## src/rtl/buzzer_sequencer.sv

```systemverilog
`default_nettype none
// ============================================================================
// Module   : buzzer_sequencer
// Purpose  : Arbitrates key/error/alarm beep requests and gates the 800 Hz
//            tone into timed on/off patterns paced by the 1 kHz tick.
// Revision : 1.0 - initial release
// ============================================================================
module buzzer_sequencer #(
    parameter int BEEP_MS      = 100,
    parameter int GAP_MS       = 100,
    parameter int ALARM_ON_MS  = 500,
    parameter int ALARM_OFF_MS = 500,
    parameter int ALARM_REPS   = 3
) (
    input  logic       clk,
    input  logic       rst_n,
    input  logic       clk_1khz,
    input  logic       clk_800hz,
    input  logic       req_key,
    input  logic       req_err,
    input  logic       req_alarm,
    input  logic       cancel,
    output logic       buzzer,
    output logic       busy,
    output logic [1:0] active_pat,
    output logic       done
);

    typedef enum logic [1:0] {
        ST_IDLE = 2'd0,
        ST_ON   = 2'd1,
        ST_OFF  = 2'd2
    } state_t;

    localparam logic [1:0] c_pat_none  = 2'b00;
    localparam logic [1:0] c_pat_key   = 2'b01;
    localparam logic [1:0] c_pat_err   = 2'b10;
    localparam logic [1:0] c_pat_alarm = 2'b11;

    // Segment lengths are stored as LEN-1, the terminal ms_cnt value.
    localparam logic [9:0] c_beep_last     = 10'(BEEP_MS - 1);
    localparam logic [9:0] c_gap_last      = 10'(GAP_MS - 1);
    localparam logic [9:0] c_alarm_on_last = 10'(ALARM_ON_MS - 1);
    localparam logic [9:0] c_alarm_off_last= 10'(ALARM_OFF_MS - 1);
    localparam logic [4:0] c_alarm_segs    = 5'(2 * ALARM_REPS - 1);

    state_t     r_state;
    state_t     w_state_nx;
    logic [1:0] r_khz_sync;
    logic       r_khz_prev;
    logic [1:0] r_tone_sync;
    logic       r_pend_key,   w_pend_key_nx;
    logic       r_pend_err,   w_pend_err_nx;
    logic       r_pend_alarm, w_pend_alarm_nx;
    logic [9:0] r_ms_cnt,     w_ms_cnt_nx;
    logic [4:0] r_seg,        w_seg_nx;
    logic [1:0] r_active_pat, w_pat_nx;
    logic       r_busy;
    logic       r_done,       w_done_nx;
    logic       r_buzzer;

    logic       w_ms_tick;
    logic [9:0] w_seg_last;
    logic [4:0] w_num_segs;
    logic [4:0] w_seg_inc;

    assign w_ms_tick = r_khz_sync[1] & ~r_khz_prev;
    assign w_seg_inc = r_seg + 5'd1;

    // Odd segments of the multi-segment patterns are the silent ones.
    always_comb begin
        w_seg_last = c_beep_last;
        w_num_segs = 5'd1;
        case (r_active_pat)
            c_pat_err: begin
                w_num_segs = 5'd3;
                w_seg_last = r_seg[0] ? c_gap_last : c_beep_last;
            end
            c_pat_alarm: begin
                w_num_segs = c_alarm_segs;
                w_seg_last = r_seg[0] ? c_alarm_off_last : c_alarm_on_last;
            end
            default: begin
                w_num_segs = 5'd1;
                w_seg_last = c_beep_last;
            end
        endcase
    end

    always_comb begin
        w_state_nx      = r_state;
        w_ms_cnt_nx     = r_ms_cnt;
        w_seg_nx        = r_seg;
        w_pat_nx        = r_active_pat;
        w_done_nx       = 1'b0;
        w_pend_key_nx   = r_pend_key   | req_key;
        w_pend_err_nx   = r_pend_err   | req_err;
        w_pend_alarm_nx = r_pend_alarm | req_alarm;

        if (cancel) begin
            w_state_nx      = ST_IDLE;
            w_ms_cnt_nx     = 10'd0;
            w_seg_nx        = 5'd0;
            w_pat_nx        = c_pat_none;
            w_pend_key_nx   = 1'b0;
            w_pend_err_nx   = 1'b0;
            w_pend_alarm_nx = 1'b0;
        end else begin
            case (r_state)
                ST_IDLE: begin
                    if (r_pend_alarm) begin
                        w_pend_alarm_nx = 1'b0;
                        w_pat_nx        = c_pat_alarm;
                        w_state_nx      = ST_ON;
                        w_seg_nx        = 5'd0;
                        w_ms_cnt_nx     = 10'd0;
                    end else if (r_pend_err) begin
                        w_pend_err_nx = 1'b0;
                        w_pat_nx      = c_pat_err;
                        w_state_nx    = ST_ON;
                        w_seg_nx      = 5'd0;
                        w_ms_cnt_nx   = 10'd0;
                    end else if (r_pend_key) begin
                        w_pend_key_nx = 1'b0;
                        w_pat_nx      = c_pat_key;
                        w_state_nx    = ST_ON;
                        w_seg_nx      = 5'd0;
                        w_ms_cnt_nx   = 10'd0;
                    end
                end
                ST_ON, ST_OFF: begin
                    if (r_pend_alarm && (r_active_pat != c_pat_alarm)) begin
                        // Alarm preempts silently; the interrupted pattern is dropped.
                        w_pend_alarm_nx = 1'b0;
                        w_pat_nx        = c_pat_alarm;
                        w_state_nx      = ST_ON;
                        w_seg_nx        = 5'd0;
                        w_ms_cnt_nx     = 10'd0;
                    end else if (w_ms_tick) begin
                        if (r_ms_cnt == w_seg_last) begin
                            w_ms_cnt_nx = 10'd0;
                            w_seg_nx    = w_seg_inc;
                            if (w_seg_inc == w_num_segs) begin
                                w_state_nx = ST_IDLE;
                                w_done_nx  = 1'b1;
                                w_pat_nx   = c_pat_none;
                                w_seg_nx   = 5'd0;
                            end else begin
                                w_state_nx = w_seg_inc[0] ? ST_OFF : ST_ON;
                            end
                        end else begin
                            w_ms_cnt_nx = r_ms_cnt + 10'd1;
                        end
                    end
                end
                default: begin
                    w_state_nx = ST_IDLE;
                    w_pat_nx   = c_pat_none;
                end
            endcase
        end
    end

    always_ff @(posedge clk or negedge rst_n) begin
        if (!rst_n) begin
            r_state      <= ST_IDLE;
            r_khz_sync   <= 2'b00;
            r_khz_prev   <= 1'b0;
            r_tone_sync  <= 2'b00;
            r_pend_key   <= 1'b0;
            r_pend_err   <= 1'b0;
            r_pend_alarm <= 1'b0;
            r_ms_cnt     <= 10'd0;
            r_seg        <= 5'd0;
            r_active_pat <= c_pat_none;
            r_busy       <= 1'b0;
            r_done       <= 1'b0;
            r_buzzer     <= 1'b0;
        end else begin
            r_state      <= w_state_nx;
            r_khz_sync   <= {r_khz_sync[0], clk_1khz};
            r_khz_prev   <= r_khz_sync[1];
            r_tone_sync  <= {r_tone_sync[0], clk_800hz};
            r_pend_key   <= w_pend_key_nx;
            r_pend_err   <= w_pend_err_nx;
            r_pend_alarm <= w_pend_alarm_nx;
            r_ms_cnt     <= w_ms_cnt_nx;
            r_seg        <= w_seg_nx;
            r_active_pat <= w_pat_nx;
            r_busy       <= (w_state_nx != ST_IDLE);
            r_done       <= w_done_nx;
            // Cancel must silence the pin on its own edge, not one cycle later.
            r_buzzer     <= ~cancel & (r_state == ST_ON) & r_tone_sync[1];
        end
    end

    assign buzzer     = r_buzzer;
    assign busy       = r_busy;
    assign active_pat = r_active_pat;
    assign done       = r_done;

endmodule
`default_nettype wire

```

## config.mk

```make
export PLATFORM = ihp-sg13g2
export DESIGN_NAME = buzzer_sequencer
export DESIGN_NICKNAME = d
export VERILOG_FILES = /design/src/rtl/buzzer_sequencer.sv
export SDC_FILE = /design/constraint.sdc
export NUM_CORES = 1
export LEC_CHECK = 0
export BUFFER_PORTS_ARGS = -buffer_cell sg13g2_buf_2
export CORE_MARGIN = 18
export CORE_UTILIZATION = 45
export CTS_CLUSTER_SIZE = 8
export DETAILED_ROUTE_END_ITERATION = 10
export HOLD_SLACK_MARGIN = 0.08
export SYNTH_ARGS = -nofsm -noshare
export SYNTH_HDL_FRONTEND = slang
export SYNTH_SLANG_ARGS = --single-unit
```

## constraint.sdc

```tcl
create_clock -name clk -period 2.1 [get_ports clk]
set_clock_uncertainty 0.05 [all_clocks]
set_input_delay 0.105 -clock clk [delete_from_list [all_inputs] [get_ports clk]]
set_output_delay 0.105 -clock clk [all_outputs]
set_load 0.02 [all_outputs]
```

Word-level counts from Yosys, hierarchy flattened
Index checks and enable logic that the tools add are counted.
Widths: inputs -> output; s select.
{"block": "op_classes", "add_sub_neg": 2, "n_eq_ne": 11, "mux": 57, "bitwise_logic": 8, "reduce_logical": 8}
{"operator": "$mux 10", "count": 7}
{"operator": "$mux 5", "count": 8}
{"operator": "$mux 2", "count": 17}
{"operator": "$pmux 10 s2", "count": 1}
{"operator": "$mux 1", "count": 18}
{"operator": "$ne 4x4->1 const B", "count": 3}
{"operator": "$add 10x1->10 const B", "count": 1}
{"operator": "$eq 10x9->1", "count": 1}
{"operator": "$pmux 5 s2", "count": 1}
{"operator": "$mux 9", "count": 1}
{"operator": "$pmux 2 s2", "count": 2}
{"operator": "$reduce_and 4->1", "count": 2}
{"operator": "$eq 2x2->1 const B", "count": 3}
{"operator": "$pmux 3 s2", "count": 1}
{"operator": "$add 5x1->5 const B", "count": 1}
{"operator": "$eq 5x5->1", "count": 1}
{"operator": "$ne 5x5->1 const B", "count": 1}
{"operator": "$and 1x1->1", "count": 3}
{"operator": "$or 1x1->1", "count": 3}
{"operator": "$reduce_and 3->1", "count": 1}
{"operator": "$reduce_bool 3->1", "count": 1}
{"operator": "$eq 2x1->1 const B", "count": 1}
{"operator": "$logic_not 2->1", "count": 1}
{"operator": "$ne 2x2->1 const B", "count": 1}
{"operator": "5 further kinds", "count": 6}
{"block": "word_totals", "reg_bits": 30, "in_bits": 8, "output_inout_bits": 5, "elab_cells": 99}

Longest topological paths before layout
{"block": "depth", "depth_word": 10, "depth_mapped": 7, "mapped_depth_nobuf": 5}

Worst setup path before layout
Ideal clock, no wire load.
{"block": "synth_timing", "path_kind": "reg2reg", "from": "register r_active_pat[1], in the netlist active_pat[1]", "to": "register r_ms_cnt[9]", "setup_ps": 119, "arrival_ps": 1082, "path_slack_ps": 849, "path_stages_with_launch": 7, "n_path_buf": 1, "synth_period_minus_slack_ps": 1251, "cell_sequence": "dfrbpq_1 -> nand2_2 -> a221oi_1 -> a21o_2 -> buf_8 -> nor4_1 -> a21o_1"}
{"block": "synth_between", "elab_chain_len": 8}
{"item": "from (decl)", "line": "57", "rtl": "logic [1:0] r_active_pat, w_pat_nx;"}
{"item": "from (signal assigned)", "line": "175", "rtl": "r_active_pat <= c_pat_none;"}
{"item": "from (signal assigned)", "line": "189", "rtl": "r_active_pat <= w_pat_nx;"}
{"item": "$eq 2x2->1", "line": "74", "rtl": "case (r_active_pat)"}
{"item": "$mux 9", "line": "74"}
{"item": "$eq 10x9->1", "line": "140", "rtl": "if (r_ms_cnt == w_seg_last) begin"}
{"item": "$mux 10", "line": "140"}
{"item": "$mux 10", "line": "139", "rtl": "end else if (w_ms_tick) begin"}
{"item": "$mux 10", "line": "132", "rtl": "if (r_pend_alarm && (r_active_pat != c_pat_alarm)) begin"}
{"item": "$pmux 10 s2", "line": "109", "rtl": "case (r_state)"}
{"item": "$mux 10", "line": "100", "rtl": "if (cancel) begin"}
{"item": "to (signal assigned)", "line": "187", "rtl": "r_ms_cnt <= w_ms_cnt_nx;"}
{"item": "to (decl)", "line": "55", "rtl": "logic [9:0] r_ms_cnt, w_ms_cnt_nx;"}
Parallel ways exist; a longest one is shown, timed or not. The select of a mux whose other input is x is not followed.
A chain may end at the register's enable or synchronous reset.

Final worst setup path
{"block": "layout_timing", "from": "input port cancel", "to": "register r_ms_cnt[9]"}
{"block": "layout_between", "elab_chain_len": 2}
{"item": "from (decl)", "line": "22", "rtl": "input logic cancel,"}
{"item": "$ne 5x5->1 (no source line) (tied with other cells)"}
{"item": "$reduce_and 3->1 (no source line)"}
Parallel ways exist; a longest one is shown, timed or not.

==> impl_metrics.env <==
export IMPL_post_dp_hpwl_um=3852
export IMPL_die_area_um2=14110
export IMPL_io_pins=13
export IMPL_design_core_area_um2=6516
export IMPL_synthTopCellsByArea="dfrbpq_1, o21ai_1, a21oi_1"
export IMPL_crit_path_end_kind="register"
export IMPL_status="complete, no violations"
export IMPL_wire_per_inst_um=23.95
export IMPL_drv_fanout=0
export IMPL_finalNonFillerCells=222
export IMPL_num_vias=1546
export IMPL_routed_wl_um=5316
export IMPL_power_density_nw_per_um2=360.1
export IMPL_holdCritPathClass="register to register"
export IMPL_layout_min_cycle_time_ns=1.723
export IMPL_die_h_um=118.8
export IMPL_cts_root_buf="buf_4"
export IMPL_hold_violations=0
export IMPL_place_gp_congestion=0.4553
export IMPL_dp_cells=204
export IMPL_grt_max_degree=9
export IMPL_yosysUniqueCellTypes=32
export IMPL_place_ws_ns=0.5590
export IMPL_ctsHoldBuffers=7
export IMPL_cts_resized_gates=0
export IMPL_crit_type="primary input to register"
export IMPL_timing_fmax_mhz=580.2
export IMPL_placed_cell_area_um2=3164
export IMPL_slew_headroom_pct=84.10
export IMPL_drtAntennaViolNets=0
export IMPL_first_pass_iters=4
export IMPL_synth_area_um2=3083
export IMPL_setup_slack_ns=0.3766
export IMPL_drive_above_1_share_pct=12.16
export IMPL_vdd_drop_max_mv=2.026
export IMPL_row_count=21
export IMPL_cts_setup_buffers=0
export IMPL_crit_buf_inv=4
export IMPL_timing_setup_tns_ns=0
export IMPL_grt_usage_pct=5.681
export IMPL_drtIter0Drc=128
export IMPL_path_cells="dlygate4sd3_1, buf_2, buf_1, or3_1, o21ai_1, a21o_2, buf_1, a21o_1, a21o_1"
export IMPL_worstPathRequired_ns=2.15
export IMPL_start_kind="primary input"
export IMPL_overflow=0
export IMPL_drc=0
export IMPL_leakagePower_nw=213.0
export IMPL_worstMarginPinSlew_ns=0.3987
export IMPL_grt_first_pass_wirelength_um=8841
export IMPL_vias_per_cell=6.964
export IMPL_slew_violations=0
export IMPL_start_util_pct=47.31
export IMPL_crit_fanout=8
export IMPL_yosys_area_top_type_share_pct=47.68
export IMPL_rsz0062_at_grt="no"
export IMPL_syn_inst=186
export IMPL_cts_buffers_inserted=9
export IMPL_tritoncts="built"
export IMPL_max_stage_delay_ns=0.36
export IMPL_antenna_found_initial=0
export IMPL_insertion_delay_ns=0.22
export IMPL_synth_fp_nets=194
export IMPL_clock_path_buffers=2
export IMPL_cp_slowest_cell="dlygate4sd3_1"
export IMPL_ys_seq_area_share_pct=47.68
export IMPL_grt_pass1_vias=1502
export IMPL_setup_viol=0
export IMPL_portBuffers=12
export IMPL_avgSynthCellArea_um2=16.57
export IMPL_clock_sinks=30
export IMPL_syn2layout_area_growth_pct=10.95
export IMPL_ys_seq_elements=30
export IMPL_critical_path_top_delay_family="buffers and inverters"
export IMPL_htreeDepth=3
export IMPL_period_share_pct=82.07
export IMPL_taps=0
export IMPL_die_x_um=118.8
export IMPL_nNetsFinal=230
export IMPL_diodes=0
export IMPL_fin_area_um2=3420
export IMPL_max_cap_violations=0
export IMPL_synth_top_area_cell="dfrbpq_1"
export IMPL_yosys_warnings=1
export IMPL_arrival_ns=1.78
export IMPL_clk_pin_slew_ns=0.03
export IMPL_final_util_pct=52.49
==> worst register-to-register path, stage by stage, from the launching register on <==
cell and delay (ns):
dfrbpq_1 0.23, or3_1 0.20, o21ai_1 0.35, a21o_2 0.19, buf_1 0.17, a21o_1 0.11, a21o_1 0.10
==> power breakdown <==
| part | internal [mW] | switching, mW | total, mW |
|---|---|---|---|
| registers | 0.796 | 0.0139 | 0.810 |
| clock network | 0.159 | 0.137 | 0.296 |
| logic | 0.0525 | 0.0729 | 0.125 |
==> synthesized netlist by cell type <==
cell type  instances
a22oi_1            4
mux2_1             3
buf_8              4
a221oi_1           5
nor3_1             5
nand2b_1           6
nand2_2            1
nand4_1            7
and3_1             2
a21o_2             1
or2_1              5
nand3b_1           2
nor2_1             8
a21oi_2            1
nand3_1           11
nand2_1           13
buf_1              3
nor4_2             1
dfrbpq_1          30
and4_1             2
o21ai_1           21
or3_1              4
inv_1              3
a21o_1             5
a21oi_1           12
and2_1             9
nor4_1             3
nor2b_1            6
or4_1              4
nand2b_2           1
and3_2             1
buf_2              3
==> per-stage QoR <==
step / hold slack [ns] / power, mW
floorplan: 0.08723 / 0.9034
global placement: 0.1348 / 0.9307
detailed placement: 0.1342 / 0.9336
CTS: 0.1444 / 1.242
global route: 0.1497 / 1.288
finish: 0.1439 / 1.231
==> area by class of cell <==
type / instances / area, µm²
clock buffer: 9 / 130.6
clock inverter: 2 / 10.89
fill: 356 / 3095
inverter: 3 / 16.33
multi-input combinational: 143 / 1453
sequential: 30 / 1470
timing repair buffer: 35 / 339.3
==> cells by family after synthesis <==
logic type / Yosys count / share of synthesized area [%]
simple gates: 91 / 28.90
compound gates: 49 / 16.48
flops: 30 / 47.68
buf+inv: 13 / 5.180
mux: 3 / 1.766
==> state kept, by name (all words and copies together), names as in the netlist, 2 cells and up <==
register / flops
r_tone_sync: 2
active_pat: 2
r_state: 2
r_khz_sync: 2
r_seg: 5
r_ms_cnt: 10
==> per-layer routing <==
layer	global-route usage [%]	wire (µm)	vias to the layer above
Metal2	14.65	2789	708
Metal3	8.801	2271	58
Metal5	0	0	-
Metal1	-	-	780
Metal4	0	255	0
==> placed cells by master (no fill, tap or decap), types with 6 or more instances in the layout <==
cell,count
nor2_1,8
o21ai_1,21
dfrbpq_1,30
buf_2,12
nand2_1,13
dlygate4sd3_1,7
buf_4,9
and2_1,9
buf_1,16
nor2b_1,6
nand2b_1,6
nand3_1,11
nand4_1,7
a21oi_1,12
==> final timing paths <==
kind | startpoint | end | slack, ns | cells after the start
max in group asynchronous | rst_n | r_tone_sync[1] | 1.08 | 4
min in group asynchronous | rst_n | r_khz_sync[0] | 0.37 | 2
worst min register to register | r_khz_sync[0] | r_khz_sync[1] | 0.14 | 0
worst min-delay path | r_khz_sync[0] | r_khz_sync[1] | 0.14 | 0
worst max-delay path | cancel | r_ms_cnt[9] | 0.38 | 9
worst max register to register | r_pend_err | r_ms_cnt[9] | 0.58 | 6
Power figures use the tool's default switching activity.
